$ cat src/rtl/shape_sfr_arbiter_if.sv
// Request/response handshake between the configuration masters and the
// shape SFR arbiter.
//   req_valid  per-requester request, held with stable data until accepted
//   req_data   requested SFR word, requester i in bits [32*i+31:32*i]
//   req_ready  one-hot accept strobe from the arbiter
//   resp_valid one-hot, one-cycle response strobe to the granted requester
//   resp_ok    qualified by resp_valid: readback matches the request
// modport master: requester side; modport slave: arbiter side.
interface shape_sfr_arbiter_if #(
    parameter int NUM_REQ = 2
);
    logic [NUM_REQ-1:0]    req_valid;
    logic [32*NUM_REQ-1:0] req_data;
    logic [NUM_REQ-1:0]    req_ready;
    logic [NUM_REQ-1:0]    resp_valid;
    logic                  resp_ok;

    modport master (
        output req_valid,
        output req_data,
        input  req_ready,
        input  resp_valid,
        input  resp_ok
    );

    modport slave (
        input  req_valid,
        input  req_data,
        output req_ready,
        output resp_valid,
        output resp_ok
    );
endinterface

$ cat src/rtl/shape_sfr_arbiter.sv
// Round-robin arbiter that shares the shape processor's single control-SFR
// port between NUM_REQ requesters. Each grant writes the requested word,
// reads the SFR back after READ_LATENCY cycles and reports whether the
// shape [17:16] and operation [4:0] fields now hold the requested values.
// Saturating accept/reject counters track the outcomes.
// Ports:
//   clk, rst              clock, asynchronous active-high reset
//   bus (slave)           request/response handshake (see shape_sfr_arbiter_if)
//   sfr_write_o           registered write strobe, one cycle per grant
//   sfr_write_data_o      registered write word, held between writes
//   sfr_read_o            registered read strobe, one cycle per grant
//   sfr_read_data_i       readback word, valid READ_LATENCY cycles after sfr_read_o
//   busy_o                high whenever a sequence is in flight
//   ok_count_o            saturating count of matching readbacks
//   rej_count_o           saturating count of mismatching readbacks
module shape_sfr_arbiter #(
    parameter int NUM_REQ      = 2,
    parameter int READ_LATENCY = 1,
    parameter int CNT_W        = 16
) (
    input  logic             clk,
    input  logic             rst,
    shape_sfr_arbiter_if.slave bus,
    output logic             sfr_write_o,
    output logic [31:0]      sfr_write_data_o,
    output logic             sfr_read_o,
    input  logic [31:0]      sfr_read_data_i,
    output logic             busy_o,
    output logic [CNT_W-1:0] ok_count_o,
    output logic [CNT_W-1:0] rej_count_o
);

    localparam int ID_W = (NUM_REQ > 1) ? $clog2(NUM_REQ) : 1;
    localparam int WC_W = 2;
    localparam logic [WC_W-1:0] WAIT_LOAD = WC_W'(READ_LATENCY - 1);

    typedef enum logic [2:0] {
        ST_IDLE  = 3'd0,
        ST_WRITE = 3'd1,
        ST_READ  = 3'd2,
        ST_WAIT  = 3'd3,
        ST_RESP  = 3'd4
    } state_t;

    state_t               state_q, state_d;
    logic [ID_W-1:0]      rr_ptr_q, rr_ptr_d;
    logic [31:0]          cur_data_q, cur_data_d;
    logic [ID_W-1:0]      cur_id_q, cur_id_d;
    logic [WC_W-1:0]      wcnt_q, wcnt_d;
    logic                 sfr_write_q, sfr_write_d;
    logic [31:0]          sfr_write_data_q, sfr_write_data_d;
    logic                 sfr_read_q, sfr_read_d;
    logic [NUM_REQ-1:0]   resp_valid_q, resp_valid_d;
    logic                 resp_ok_q, resp_ok_d;
    logic                 busy_q, busy_d;
    logic [CNT_W-1:0]     ok_cnt_q, ok_cnt_d;
    logic [CNT_W-1:0]     rej_cnt_q, rej_cnt_d;

    logic [NUM_REQ-1:0]   grant_s;
    logic [ID_W-1:0]      gnt_id_s;
    logic                 gnt_found_s;

    // Only the shape and operation fields are compared; other bits are free.
    function automatic logic cfg_match(input logic [31:0] rd, input logic [31:0] want);
        return (rd[17:16] == want[17:16]) && (rd[4:0] == want[4:0]);
    endfunction

    function automatic logic [CNT_W-1:0] sat_inc(input logic [CNT_W-1:0] v);
        if (v == {CNT_W{1'b1}}) begin
            return v;
        end else begin
            return v + CNT_W'(1'b1);
        end
    endfunction

    // Round-robin pick: first pass covers rr_ptr..NUM_REQ-1, second pass wraps to 0..rr_ptr-1.
    always_comb begin
        grant_s     = {NUM_REQ{1'b0}};
        gnt_id_s    = {ID_W{1'b0}};
        gnt_found_s = 1'b0;
        for (int i = 0; i < NUM_REQ; i++) begin
            if (!gnt_found_s && bus.req_valid[i] && (ID_W'(i) >= rr_ptr_q)) begin
                gnt_found_s = 1'b1;
                grant_s[i]  = 1'b1;
                gnt_id_s    = ID_W'(i);
            end else begin
            end
        end
        for (int i = 0; i < NUM_REQ; i++) begin
            if (!gnt_found_s && bus.req_valid[i]) begin
                gnt_found_s = 1'b1;
                grant_s[i]  = 1'b1;
                gnt_id_s    = ID_W'(i);
            end else begin
            end
        end
    end

    // Next-state logic for the write/read/wait/respond sequence.
    always_comb begin
        state_d    = state_q;
        rr_ptr_d   = rr_ptr_q;
        cur_data_d = cur_data_q;
        cur_id_d   = cur_id_q;
        wcnt_d     = wcnt_q;
        case (state_q)
            ST_IDLE: begin
                if (gnt_found_s) begin
                    state_d  = ST_WRITE;
                    cur_id_d = gnt_id_s;
                    for (int i = 0; i < NUM_REQ; i++) begin
                        if (grant_s[i]) begin
                            cur_data_d = bus.req_data[32*i +: 32];
                        end else begin
                        end
                    end
                    if (gnt_id_s == ID_W'(NUM_REQ - 1)) begin
                        rr_ptr_d = {ID_W{1'b0}};
                    end else begin
                        rr_ptr_d = gnt_id_s + ID_W'(1'b1);
                    end
                end else begin
                    state_d = ST_IDLE;
                end
            end
            ST_WRITE: state_d = ST_READ;
            ST_READ: begin
                wcnt_d  = WAIT_LOAD;
                state_d = ST_WAIT;
            end
            ST_WAIT: begin
                if (wcnt_q == {WC_W{1'b0}}) begin
                    state_d = ST_RESP;
                end else begin
                    wcnt_d = wcnt_q - WC_W'(1'b1);
                end
            end
            ST_RESP: state_d = ST_IDLE;
            default: state_d = ST_IDLE;
        endcase
    end

    // Output decode: registered strobes are computed from the upcoming state so they line up with it.
    always_comb begin
        sfr_write_d      = (state_d == ST_WRITE);
        sfr_read_d       = (state_d == ST_READ);
        busy_d           = (state_d != ST_IDLE);
        sfr_write_data_d = sfr_write_data_q;
        resp_valid_d     = {NUM_REQ{1'b0}};
        resp_ok_d        = 1'b0;
        ok_cnt_d         = ok_cnt_q;
        rej_cnt_d        = rej_cnt_q;
        if ((state_q == ST_IDLE) && !rst) begin
            bus.req_ready = grant_s;
        end else begin
            bus.req_ready = {NUM_REQ{1'b0}};
        end
        if (state_d == ST_WRITE) begin
            sfr_write_data_d = cur_data_d;
        end else begin
            sfr_write_data_d = sfr_write_data_q;
        end
        // Entering RESP happens only on the final WAIT edge, which is the readback sample point.
        if (state_d == ST_RESP) begin
            resp_valid_d[cur_id_q] = 1'b1;
            resp_ok_d              = cfg_match(sfr_read_data_i, cur_data_q);
        end else begin
            resp_ok_d = 1'b0;
        end
        if (state_q == ST_RESP) begin
            if (resp_ok_q) begin
                ok_cnt_d = sat_inc(ok_cnt_q);
            end else begin
                rej_cnt_d = sat_inc(rej_cnt_q);
            end
        end else begin
            ok_cnt_d = ok_cnt_q;
        end
    end

    // State and registered outputs; reset abandons any sequence in flight.
    always_ff @(posedge clk or posedge rst) begin
        if (rst) begin
            state_q          <= ST_IDLE;
            rr_ptr_q         <= {ID_W{1'b0}};
            cur_data_q       <= 32'h0000_0000;
            cur_id_q         <= {ID_W{1'b0}};
            wcnt_q           <= {WC_W{1'b0}};
            sfr_write_q      <= 1'b0;
            sfr_write_data_q <= 32'h0000_0000;
            sfr_read_q       <= 1'b0;
            resp_valid_q     <= {NUM_REQ{1'b0}};
            resp_ok_q        <= 1'b0;
            busy_q           <= 1'b0;
            ok_cnt_q         <= {CNT_W{1'b0}};
            rej_cnt_q        <= {CNT_W{1'b0}};
        end else begin
            state_q          <= state_d;
            rr_ptr_q         <= rr_ptr_d;
            cur_data_q       <= cur_data_d;
            cur_id_q         <= cur_id_d;
            wcnt_q           <= wcnt_d;
            sfr_write_q      <= sfr_write_d;
            sfr_write_data_q <= sfr_write_data_d;
            sfr_read_q       <= sfr_read_d;
            resp_valid_q     <= resp_valid_d;
            resp_ok_q        <= resp_ok_d;
            busy_q           <= busy_d;
            ok_cnt_q         <= ok_cnt_d;
            rej_cnt_q        <= rej_cnt_d;
        end
    end

    assign sfr_write_o      = sfr_write_q;
    assign sfr_write_data_o = sfr_write_data_q;
    assign sfr_read_o       = sfr_read_q;
    assign busy_o           = busy_q;
    assign ok_count_o       = ok_cnt_q;
    assign rej_count_o      = rej_cnt_q;
    assign bus.resp_valid   = resp_valid_q;
    assign bus.resp_ok      = resp_ok_q;

endmodule

$ cat src/flat_wrapper.sv
// flat-port wrapper written by rule: the top's interface ports become plain ports
module shape_sfr_arbiter_flat 
#(
    parameter int NUM_REQ      = 2,
    parameter int READ_LATENCY = 1,
    parameter int CNT_W        = 16
)
  (clk, rst, sfr_write_o, sfr_write_data_o, sfr_read_o, sfr_read_data_i, busy_o, ok_count_o, rej_count_o, bus_req_valid, bus_req_data, bus_req_ready, bus_resp_valid, bus_resp_ok);
  shape_sfr_arbiter_if #(.NUM_REQ(NUM_REQ)) bus_i ();
  input  logic clk;
  input  logic rst;
  output logic sfr_write_o;
  output logic [31:0] sfr_write_data_o;
  output logic sfr_read_o;
  input  logic [31:0] sfr_read_data_i;
  output logic busy_o;
  output logic [CNT_W-1:0] ok_count_o;
  output logic [CNT_W-1:0] rej_count_o;
  input wire logic [$bits(bus_i.req_valid)-1:0] bus_req_valid;
  input wire logic [$bits(bus_i.req_data)-1:0] bus_req_data;
  output wire logic [$bits(bus_i.req_ready)-1:0] bus_req_ready;
  output wire logic [$bits(bus_i.resp_valid)-1:0] bus_resp_valid;
  output wire logic [$bits(bus_i.resp_ok)-1:0] bus_resp_ok;
  assign bus_i.req_valid = bus_req_valid;
  assign bus_i.req_data = bus_req_data;
  assign bus_req_ready = bus_i.req_ready;
  assign bus_resp_valid = bus_i.resp_valid;
  assign bus_resp_ok = bus_i.resp_ok;
  shape_sfr_arbiter #(.NUM_REQ(NUM_REQ), .READ_LATENCY(READ_LATENCY), .CNT_W(CNT_W)) u_core (.clk(clk), .rst(rst), .bus(bus_i), .sfr_write_o(sfr_write_o), .sfr_write_data_o(sfr_write_data_o), .sfr_read_o(sfr_read_o), .sfr_read_data_i(sfr_read_data_i), .busy_o(busy_o), .ok_count_o(ok_count_o), .rej_count_o(rej_count_o));
endmodule
$ cat config.mk
export PLATFORM = ihp-sg13g2
export DESIGN_NAME = shape_sfr_arbiter_flat
export DESIGN_NICKNAME = d
export VERILOG_FILES = /design/src/rtl/shape_sfr_arbiter_if.sv /design/src/rtl/shape_sfr_arbiter.sv /design/src/flat_wrapper.sv
export SDC_FILE = /design/constraint.sdc
export NUM_CORES = 1
export LEC_CHECK = 0
export BUFFER_PORTS_ARGS = -buffer_cell sg13g2_buf_2
export CORE_MARGIN = 18
export CORE_UTILIZATION = 44
export CTS_CLUSTER_DIAMETER = 30
export DETAILED_ROUTE_END_ITERATION = 8
export GPL_ROUTABILITY_DRIVEN = 1
export HOLD_SLACK_MARGIN = 0.12
export PLACE_DENSITY = 0.77
export SETUP_SLACK_MARGIN = 0.05
export SLEW_MARGIN = 20
export SYNTH_ARGS = -nofsm -noshare
export SYNTH_HDL_FRONTEND = slang
export SYNTH_SLANG_ARGS = --single-unit
$ cat constraint.sdc
create_clock -name clk -period 2 [get_ports clk]
set_clock_uncertainty 0.15 [all_clocks]
set_input_delay 0.2 -clock clk [delete_from_list [all_inputs] [get_ports clk]]
set_output_delay 0.2 -clock clk [all_outputs]
set_load 0.02 [all_outputs]
# Word-level counts from Yosys, hierarchy flattened
# Cells that the tools add are included.
# Widths: inputs -> output; s select.
op_classes:
  add_sub_neg: 4
  n_lt_le_gt_ge: 3
  n_eq_ne: 12
  n_mux: 24
  bitwise: 3
  n_reduce_logical: 19
op_table:
  columns: ["cell", "count"]
  rows:
  - ["$mux 32", 4]
  - ["$add 16x1->16 const B", 2]
  - ["$eq 16x16->1 const B", 2]
  - ["$mux 1", 13]
  - ["$pmux 3 s4", 1]
  - ["$eq 3x2->1 const B", 3]
  - ["$logic_and 1x1->1", 7]
  - ["$eq 3x1->1 const B", 2]
  - ["$eq 3x3->1 const B", 2]
  - ["$mux 2", 3]
  - ["$reduce_and 3->1", 2]
  - ["$eq 5x5->1", 1]
  - ["$logic_not 1->1", 4]
  - ["$pmux 2 s2", 1]
  - ["$reduce_and 2->1", 2]
  - ["$logic_not 3->1", 1]
  - ["$mux 3", 1]
  - ["$not 1->1", 3]
  - ["$reduce_bool 3->1", 1]
  - ["$eq 2x2->1", 1]
  - ["$logic_not 2->1", 1]
  - ["$lt 1x2->1 const B", 1]
  - ["$ne 2x2->1 const B", 1]
  - ["$reduce_bool 2->1", 1]
  - ["5 further kinds", 5]
totals:
  regBits: 109
  inputBits: 100
  wordCells: 78

# Depth between registers and ports, before layout
# Gate-level depths: netlist of the first run.
depth:
  depth_word: 16
  ltp_mapped: 8
  depth_no_buf: 5

# Worst setup path before layout of the first run
# No wires, ideal clock.
synth_timing:
  kind: "input to output"
  start: "input port rst"
  end: "output port bus_req_ready[0]"
  arrival_ps: 1764
  required_ps: 1650
  slack_ps: -114
  path_stages: 2
  n_path_buf: 0
  path_cell_list: "inv_1 and2_1"
synth_between:
  elab_chain_len: 3
synth_lines:
  columns: ["element", "line_no", "text"]
  rows:
  - ["start, declared", "flat_wrapper.sv:11", "input logic rst;"]
  - ["$logic_not 1->1", "shape_sfr_arbiter.sv:153", "if ((state_q == ST_IDLE) && !rst) begin"]
  - ["$logic_and 1x1->1", "shape_sfr_arbiter.sv:153", null]
  - ["$mux 2", "shape_sfr_arbiter.sv:153", null]
  - ["end, declared", "flat_wrapper.sv:21", "output wire logic [$bits(bus_i.req_ready)-1:0] bus_req_ready;"]
# Every way passes these cells.

# Worst setup path in the final report of the first run
layout_timing:
  start: "register u_core.state_q[0]"
  end: "register u_core.sfr_write_data_q[13], in the netlist u_core.sfr_write_data_o[13]"
layout_between:
  elab_chain_len: 3
  word_cells_on_any_way: 8
layout_lines:
  columns: ["element", "line_no", "text"]
  rows:
  - ["start, declared", "shape_sfr_arbiter.sv:45", "state_t state_q, state_d;"]
  - ["start signal, assigned", "shape_sfr_arbiter.sv:198", "state_q <= state_d;"]
  - ["$eq 3x2->1 (tied with other cells)", "shape_sfr_arbiter.sv:106", "case (state_q)"]
  - ["$pmux 3 s4", "shape_sfr_arbiter.sv:106", null]
  - ["$eq 3x1->1", "shape_sfr_arbiter.sv:158", "if (state_d == ST_WRITE) begin"]
  - ["end signal, assigned", "shape_sfr_arbiter.sv:204", "sfr_write_data_q <= sfr_write_data_d;"]
  - ["end, declared", "shape_sfr_arbiter.sv:51", "logic [31:0] sfr_write_data_q, sfr_write_data_d;"]
# Several ways; a longest one is shown, not always the timed one.
# A chain may end at the register's enable or synchronous reset.

==> impl_metrics.ini, run 1 <==
[status]
outcome = finished with violations
violations = max-fanout violations

[run]
cap_violations = 0

[grt]
grtUsageTotal_pct = 8.89
antenna_found_initial = 0
grt_pass1_vias = 3844
grt-busiest-layer = Metal2
overflow = 0
grt_pass1_wl_mm = 27.5
metal2_usage_pct = 23.1
use_metal3_pct = 12.9
use_metal4_pct = 0.937
grt_start_max_net_pins = 17

[yosys]
syn_area_um2 = 7430
ys_seq_elements = 84
yosysWarnings = 1
synth.distinct_cells = 31
ys_seq_area_share_pct = 55.4
synthCells = 411
synth_area_per_cell_um2 = 18.1
ys.flop_type = dfrbpq_1
syn_nets = 511

[clock_tree]
cts-root-buf = buf_4
clk_latency_ps = 330
cts_tree = built
cts_inserted_buffers = 17
clock_sinks = 84
clk_pin_slew_ps = 30
cts_htree_levels = 4
cts_buffer_depth = 2

[worst_setup_path]
cp_slowest_stage_delay_ps = 410
start_kind = flop
crit_top_cell = buf_1
critical_path_required_ps = 2060
crit_fanout = 6
crit_slowest_cell = dlygate4sd3_1
worstPathCellList = nor3_2 -> and3_1 -> buf_1 -> buf_1 -> a22oi_1 -> dlygate4sd3_1 -> mux2_1
end_kind = flop
path_class = reg -> reg
arrival_ps = 1920

[route]
wire_per_inst_um = 27.2
drt_iter0_markers = 268
final_antenna_net_count = 0
wirelength_mm = 18.2
via_per_inst = 5.72
vias = 3824
drc = 0
firstDrtPassIters = 4

[place]
dp_hpwl_mm = 12.0
port_buffers = 146
gp_congestion = 0.595

[sta]
min_period_ps = 1860
tns_ps = 0
finalCritPeriodShare_pct = 92.9
hold_viol = 0
tightest_slew_ps = 334
relSlewSlack_pct = 86.7
max_clock_freq_mhz = 538
whs_ps = 128
drv_fanout = 1
rsz0062_at_grt = true
setup_viol = 0
slew_violations = 0

[cells_and_area]
mostFrequentLayoutCell = buf_2
drive_gt1_share_pct = 26.0
nFillCells = 760
most-common-layout-cells = 149 x buf_2, 86 x inv_1, 84 x dfrbpq_1, 70 x dlygate4sd3_1, 39 x mux2_1
final_nets = 759
diodes = 0
multiInputGateArea_um2 = 2670
syn_to_final_growth_pct = 39.7
seq_area_um2 = 4120

[floorplan]
initial_utilization_pct = 44.6
num_rows = 34
die_x_um = 166
io_pins = 172
taps = 0
die_y_um = 166
core_um2 = 16700
die_area_um2 = 27500

[power_and_ir_drop]
power_density_nw_per_um2 = 576
vdd_drop_max_uv = 7970
p_leak_nw = 488
p_total_mw = 5.98

[min_path]
min_path_type = reg -> reg
==> final cells by class <==
| class | instances | share of cell area [%] |
|---|---|---|
| Clock inverter | 12 | 0.629 |
| Timing Repair Buffer | 251 | 26.3 |
| Inverter | 75 | 3.95 |
| Multi-Input combinational cell | 230 | 25.7 |
| Sequential cell | 84 | 39.7 |
| Clock buffer | 17 | 3.78 |
==> metrics by stage <==
step / worst slack, ps / utilization, % / cells / cell area, µm²
global placement: 483 / 52.6 / 570 / 8770
floorplan: 559 / - / 411 / 7430
detailed placement: 435 / 52.6 / 570 / 8770
finish: 142 / 62.3 / 669 / 10400
global route: 47.2 / 62.3 / 669 / 10400
CTS: 67.6 / 62.2 / 669 / 10400
==> power breakdown <==
| group | switching (mW) | internal (mW) | total [mW] |
|---|---|---|---|
| combinational | 0.852 | 0.941 | 1.79 |
| clock | 0.439 | 0.621 | 1.06 |
| sequential | 0.212 | 2.92 | 3.13 |
| total | 1.50 | 4.48 | 5.98 |
==> sequential cells by signal, summed over array words and instances, names as in the netlist <==
name	cells
u_core.bus.resp_ok	1
u_core.bus.resp_valid	2
u_core.busy_o	1
u_core.cur_data_q	7
u_core.cur_id_q	1
u_core.ok_count_o	16
u_core.rej_count_o	16
u_core.rr_ptr_q	1
u_core.sfr_read_o	1
u_core.sfr_write_data_o	32
u_core.sfr_write_o	1
u_core.state_q	3
u_core.wcnt_q	2
==> path summary, 6_finish.rpt <==
path	start	cells past startpoint	to	slack (ps)
min in group asynchronous	rst	3	u_core.ok_count_o[10]$_DFFE_PP0P_	380
worst max register to register	u_core.state_q[0]$_DFF_PP0_	7	u_core.sfr_write_data_o[13]$_DFFE_PP0P_	140
worst min-delay path	u_core.cur_id_q$_DFFE_PP0P_	1	u_core.bus.resp_valid[1]$_DFF_PP0_	130
worst min register to register	u_core.cur_id_q$_DFFE_PP0P_	1	u_core.bus.resp_valid[1]$_DFF_PP0_	130
worst max-delay path	u_core.state_q[0]$_DFF_PP0_	7	u_core.sfr_write_data_o[13]$_DFFE_PP0P_	140
max in group asynchronous	rst	5	u_core.cur_data_q[1]$_DFF_PP0_	770
==> repair_timing <==
item / in CTS / in global routing
setup buffers: 0 / 0
resized for setup: 0 / 3
setup endpoints to repair: 0 / 25
endpoints found under the hold margin: 46 / 0
hold buffers: 70 / 0
==> kinds of logic after synthesis <==
logic type | Yosys count | share of synthesized area, %
mux | 39 | 9.53
compound gates | 59 | 8.12
simple gates | 115 | 14.9
xor+xnor | 17 | 3.32
flops | 84 | 55.4
buf+inv | 97 | 8.77
==> per-layer routing <==
layer,wire [µm],part of all wire [%]
Metal4,958,5.3
Metal5,0,0
Metal2,9480,52
Metal3,7780,43
==> Yosys cell counts, types with 5 or more instances <==
library cell   n  area, µm²
nor3_1         5       45.4
xor2_1         8        116
xnor2_1        9        131
o21ai_1        8       72.6
nand2b_1       7       63.5
buf_1          6       43.5
and2_1        11       99.8
nand2_1       16        116
buf_2         11       99.8
dfrbpq_1      84       4120
a21oi_1       15        136
and3_1         8        102
nor2b_1       10       90.7
a22oi_1       34        369
mux2_1        39        708
inv_1         75        408
nand4_1       12        131
nand3_1       13        118
nor2_1        17        123
==> worst max-delay path, delay by kind of cell, from the launching register on <==
family                 cells  cell delay [ps]
and+or+nand+nor            2              420
AOI/OAI and AO/OA          1              120
DFF                        1              220
muxes                      1              120
buffers and inverters      3              710
No activity file was read; power rests on OpenSTA's default activity.
==> run 2, diff against run 1 <==
--- a/config.mk
+++ b/config.mk
@@ -6,13 +6,15 @@
 export NUM_CORES = 1
 export LEC_CHECK = 0
 export BUFFER_PORTS_ARGS = -buffer_cell sg13g2_buf_2
+export CELL_PAD_IN_SITES_DETAIL_PLACEMENT = 1
+export CELL_PAD_IN_SITES_GLOBAL_PLACEMENT = 2
 export CORE_MARGIN = 18
-export CORE_UTILIZATION = 44
+export CORE_UTILIZATION = 28
 export CTS_CLUSTER_DIAMETER = 30
 export DETAILED_ROUTE_END_ITERATION = 8
 export GPL_ROUTABILITY_DRIVEN = 1
 export HOLD_SLACK_MARGIN = 0.12
-export PLACE_DENSITY = 0.77
+export PLACE_DENSITY_LB_ADDON = 0.1
 export SETUP_SLACK_MARGIN = 0.05
 export SLEW_MARGIN = 20
 export SYNTH_ARGS = -nofsm -noshare
==> impl_metrics.ini, run 2 (synthesized netlist as in run 1, its figures left out) <==
[status]
outcome = finished with violations
violations = max-fanout violations

[power_and_ir_drop]
power_density_nw_per_um2 = 613
p_leak_nw = 965
p_total_mw = 6.59
vdd_drop_max_uv = 11100

[sta]
max_clock_freq_mhz = 559
tns_ps = 0
finalCritPeriodShare_pct = 89.4
relSlewSlack_pct = 84.5
drv_fanout = 1
slew_violations = 0
rsz0062_at_grt = true
hold_viol = 0
tightest_slew_ps = 389
setup_viol = 0
min_period_ps = 1790

[worst_setup_path]
regToRegStartpoint = u_core.state_q[0]$_DFF_PP0_
end_kind = output port
start_kind = flop
reg2reg_depth = 6
path_class = reg -> out
critPathLaunch = u_core.state_q[0]$_DFF_PP0_
critical_path_required_ps = 1650
arrival_ps = 1440
endpoint = bus_req_ready[0]
rr_endpoint = u_core.sfr_write_data_o[16]$_DFFE_PP0P_
ff2ff_setup_slack_ps = 220
crit_fanout = 8

[cells_and_area]
nFillCells = 1761
diodes = 0
final_nets = 760
stdcell_area_um2 = 10800
most-common-layout-cells = 148 x buf_2, 86 x inv_1, 84 x dfrbpq_1, 70 x dlygate4sd3_1, 39 x mux2_1
largest_reg_flops = 32
syn_to_final_growth_pct = 44.7
final_cells = 670
mostFrequentLayoutCell = buf_2
drive_gt1_share_pct = 26.1

[place]
port_buffers = 146
dp_hpwl_mm = 13.7
dp_cells = 571
gp_congestion = 0.552
place_area_um2 = 8790

[route]
vias = 3465
drt_iter0_markers = 93
via_per_inst = 5.17
final_antenna_net_count = 0
firstDrtPassIters = 4
drc = 0
wirelength_mm = 17.7
wire_per_inst_um = 26.4

[grt]
grt_pass1_vias = 3967
grt_start_max_net_pins = 17
grtUsageTotal_pct = 6.01
antenna_found_initial = 0
overflow = 0
grt_pass1_wl_mm = 27.0

[floorplan]
die_y_um = 199
initial_utilization_pct = 28.8
core_um2 = 25800
io_pins = 172
die_x_um = 199
num_rows = 42
die_area_um2 = 39600
taps = 0

[clock_tree]
cts_tree = built
clock_sinks = 84
cts-root-buf = buf_8
clk_latency_ps = 290
cts_inserted_buffers = 17
cts_buffer_depth = 2
clk_pin_slew_ps = 30
cts_htree_levels = 4

[run]
cap_violations = 0

[min_path]
min_path_type = reg -> reg
-- run 2: cell count changes in the layout (fill, tap and decap cells not counted), sizes merged --
cell  change
buf       +1
-- run 2: how the worst min path moves through the flow --
stage | from | end | slack (ps) | cells after the start
2_1_floorplan | u_core.cur_id_q$_DFFE_PP0P_ | u_core.bus.resp_valid[0]$_DFF_PP0_ | 90 | 1
3_3_place_gp | u_core.cur_id_q$_DFFE_PP0P_ | u_core.bus.resp_valid[0]$_DFF_PP0_ | 100 | 1
3_5_place_dp | u_core.cur_id_q$_DFFE_PP0P_ | u_core.bus.resp_valid[0]$_DFF_PP0_ | 100 | 1
4_1_cts | u_core.cur_id_q$_DFFE_PP0P_ | u_core.bus.resp_valid[1]$_DFF_PP0_ | 130 | 1
5_1_grt | u_core.cur_id_q$_DFFE_PP0P_ | u_core.bus.resp_valid[1]$_DFF_PP0_ | 150 | 1
6_report | u_core.cur_id_q$_DFFE_PP0P_ | u_core.bus.resp_valid[1]$_DFF_PP0_ | 140 | 1
-- run 2: metal layers --
layer	wire length [µm]	global-route usage (%)
Metal5	0	0
Metal4	21	0
Metal3	7770	9.66
Metal2	9910	14.9
-- run 2: layout make-up --
type	count	area, µm²	area share [%]
clock inverters	12	65.3	0.608
inverters	75	410	3.81
flip-flops and latches	84	4120	38.3
multi-input cells	230	2660	24.8
repair buffers	252	2750	25.6
clock buffers	17	749	6.97
-- run 2: where the power goes --
part | switching, mW | internal [mW]
Clock | 0.543 | 1.21
Sequential | 0.200 | 2.92
Combinational | 0.811 | 0.906
Total | 1.55 | 5.04
-- run 2: worst max-delay path: stages, from the launching register on --
cell      delay, ps
dfrbpq_1        220
nor3_1          200
and3_2          290
buf_1           210
and2_1          130
buf_2           100
-- run 2: per-stage QoR --
step / utilization (%) / hold WS (ps) / setup WS, ps
2_1_floorplan: - / 86.5 / 559
5_1_grt: 41.7 / 150 / 29.7
3_3_place_gp: 34.1 / 99.8 / 431
4_1_cts: 41.7 / 131 / 94.2
3_5_place_dp: 34.1 / 100 / 364
6_report: 41.7 / 136 / 211
-- run 2: what timing repair did --
item / 4_1_cts / 5_1_grt
setup buffers: 0 / 0
setup endpoints to repair: 0 / 17
hold buffers: 70 / 0
endpoints found under the hold margin: 42 / 0
resized for setup: 0 / 2
==> run 3, diff against run 2 <==
--- a/config.mk
+++ b/config.mk
@@ -10,6 +10,7 @@
 export CELL_PAD_IN_SITES_GLOBAL_PLACEMENT = 2
 export CORE_MARGIN = 18
 export CORE_UTILIZATION = 28
+export CTS_BUF_LIST = sg13g2_buf_16
 export CTS_CLUSTER_DIAMETER = 30
 export DETAILED_ROUTE_END_ITERATION = 8
 export GPL_ROUTABILITY_DRIVEN = 1
==> impl_metrics.ini, run 3 (synthesized netlist as in run 1, its figures left out) <==
[floorplan]
initial_utilization_pct = 28.8
num_rows = 42
taps = 0
die_y_um = 199
io_pins = 172
core_um2 = 25800
die_x_um = 199
die_area_um2 = 39600

[clock_tree]
cts_tree = built
cts_inserted_buffers = 17
cts_buffer_depth = 2
clock_sinks = 84
clk_latency_ps = 210
cts-root-buf = buf_16
cts_htree_levels = 4
clk_pin_slew_ps = 20

[cells_and_area]
largest_reg_flops = 32
syn_to_final_growth_pct = 43.3
diodes = 0
mostFrequentLayoutCell = buf_2
final_nets = 752
most-common-layout-cells = 148 x buf_2, 86 x inv_1, 84 x dfrbpq_1, 62 x dlygate4sd3_1, 39 x mux2_1
nFillCells = 1764
drive_gt1_share_pct = 26.4

[place]
port_buffers = 146
gp_congestion = 0.552
dp_hpwl_mm = 13.7

[route]
firstDrtPassIters = 4
dr_wl_metal3_mm = 7.80
via_per_inst = 5.22
wl_metal2_mm = 9.81
drc = 0
wl_metal4_um = 70
final_antenna_net_count = 0
drt_iter0_markers = 96
wire_per_inst_um = 26.7
wirelength_mm = 17.7
vias = 3457

[power_and_ir_drop]
power_frac_comb_pct = 25.5
p_int_mw = 5.03
sw_frac_of_total_pct = 23.5
power.switching_mw = 1.55
p_seq_share_pct = 47.4
vdd_drop_max_uv = 8320
power_density_nw_per_um2 = 619
pwr-share-clk_pct = 27.1
p_total_mw = 6.58
p_leak_nw = 971

[grt]
grt_pass1_vias = 3935
grt_start_max_net_pins = 17
grtUsageTotal_pct = 6.00
antenna_found_initial = 0
overflow = 0
grt_pass1_wl_mm = 26.9

[worst_setup_path]
crit_slowest_cell = dlygate4sd3_1
crit_fanout = 8
critical_path_required_ps = 1940
arrival_ps = 1700
crit_top_cell = dlygate4sd3_1
critical_path_buf_inv_count = 4
end_kind = flop
path_class = in -> reg
worstPathCellList = dlygate4sd3_1 -> buf_2 -> nand2_1 -> and3_2 -> buf_1 -> a22oi_1 -> dlygate4sd3_1 -> mux2_1
cp_slowest_stage_delay_ps = 390
cp_top_family = buffers and inverters
start_kind = input pin

[sta]
tightest_slew_ps = 396
min_period_ps = 1760
relSlewSlack_pct = 84.2
max_clock_freq_mhz = 568
tns_ps = 0
drv_fanout = 1
slew_violations = 0
finalCritPeriodShare_pct = 88.0
setup_viol = 0
rsz0062_at_grt = false
hold_viol = 0
whs_ps = 125

[run]
cap_violations = 0

[min_path]
min_path_type = in -> reg

[status]
outcome = finished with violations
violations = max-fanout violations
## run 3: cell types whose count changed in the layout (fill, tap and decap cells not counted)
| cell | delta |
|---|---|
| dlygate4sd3_1 | -8 |
| buf_16 | +1 |
| buf_8 | -1 |
## run 3: per-layer routing
layer / GRT usage (%) / up-vias / share of wire, %
Metal5: 0 / - / 0
Metal4: 0.0897 / 0 / 0.40
Metal3: 9.67 / 10 / 44
Metal2: 14.8 / 1520 / 55
Metal1: - / 1927 / -
## run 3: area by class of cell
type	instances	area (µm²)	area share (%)
clock inverter	12	65.3	0.614
sequential	84	4120	38.7
inverter	75	410	3.85
timing repair buffer	244	2620	24.6
multi-input combinational	230	2660	25.0
clock buffer	17	771	7.25
## run 3: worst reg2reg max path: cells and delay by family (launching register included)
family / cells / stage delay [ps]
AOI/OAI and AO/OA: 1 / 100
DFF: 1 / 220
muxes: 1 / 110
and+or+nand+nor: 2 / 470
buffers and inverters: 2 / 580
## run 3: worst paths after layout
kind	from	endpoint	slack (ps)	cells past startpoint
setup / recovery	bus_req_valid[1]	u_core.sfr_write_data_o[20]$_DFFE_PP0P_	240	8
hold reg to reg	u_core.cur_id_q$_DFFE_PP0P_	u_core.bus.resp_valid[1]$_DFF_PP0_	130	1
min in group asynchronous	rst	u_core.busy_o$_DFF_PP0_	240	3
max in group asynchronous	rst	u_core.rej_count_o[3]$_DFFE_PP0P_	1060	5
setup reg to reg	u_core.state_q[0]$_DFF_PP0_	u_core.sfr_write_data_o[20]$_DFFE_PP0P_	240	6
hold / removal	bus_req_data[48]	u_core.cur_data_q[16]$_DFF_PP0_	130	4
## run 3: through the flow
stage | utilization [%] | setup slack, ps | instances | instance area, µm²
detailed placement | 34.1 | 364 | 571 | 8790
floorplan | - | 559 | 411 | 7430
global placement | 34.1 | 431 | 571 | 8790
CTS | 41.3 | 164 | 662 | 10600
finish | 41.3 | 240 | 662 | 10600
global route | 41.3 | 78.1 | 662 | 10600
## run 3: repair_timing
action	in CTS	in global routing
hold buffers	62	0
setup buffers	0	0
gates resized for setup	0	2
endpoints found under the hold margin	34	0
endpoints found under the setup margin	0	9
## run 3: power by group through the flow
stage | Sequential, mW | Combinational [mW] | Clock (mW)
global route | 3.18 | 1.84 | 1.89
floorplan | 3.31 | 0.842 | 0
CTS | 3.13 | 1.70 | 1.83
detailed placement | 3.14 | 1.54 | 0
finish | 3.12 | 1.68 | 1.79
global placement | 3.14 | 1.52 | 0
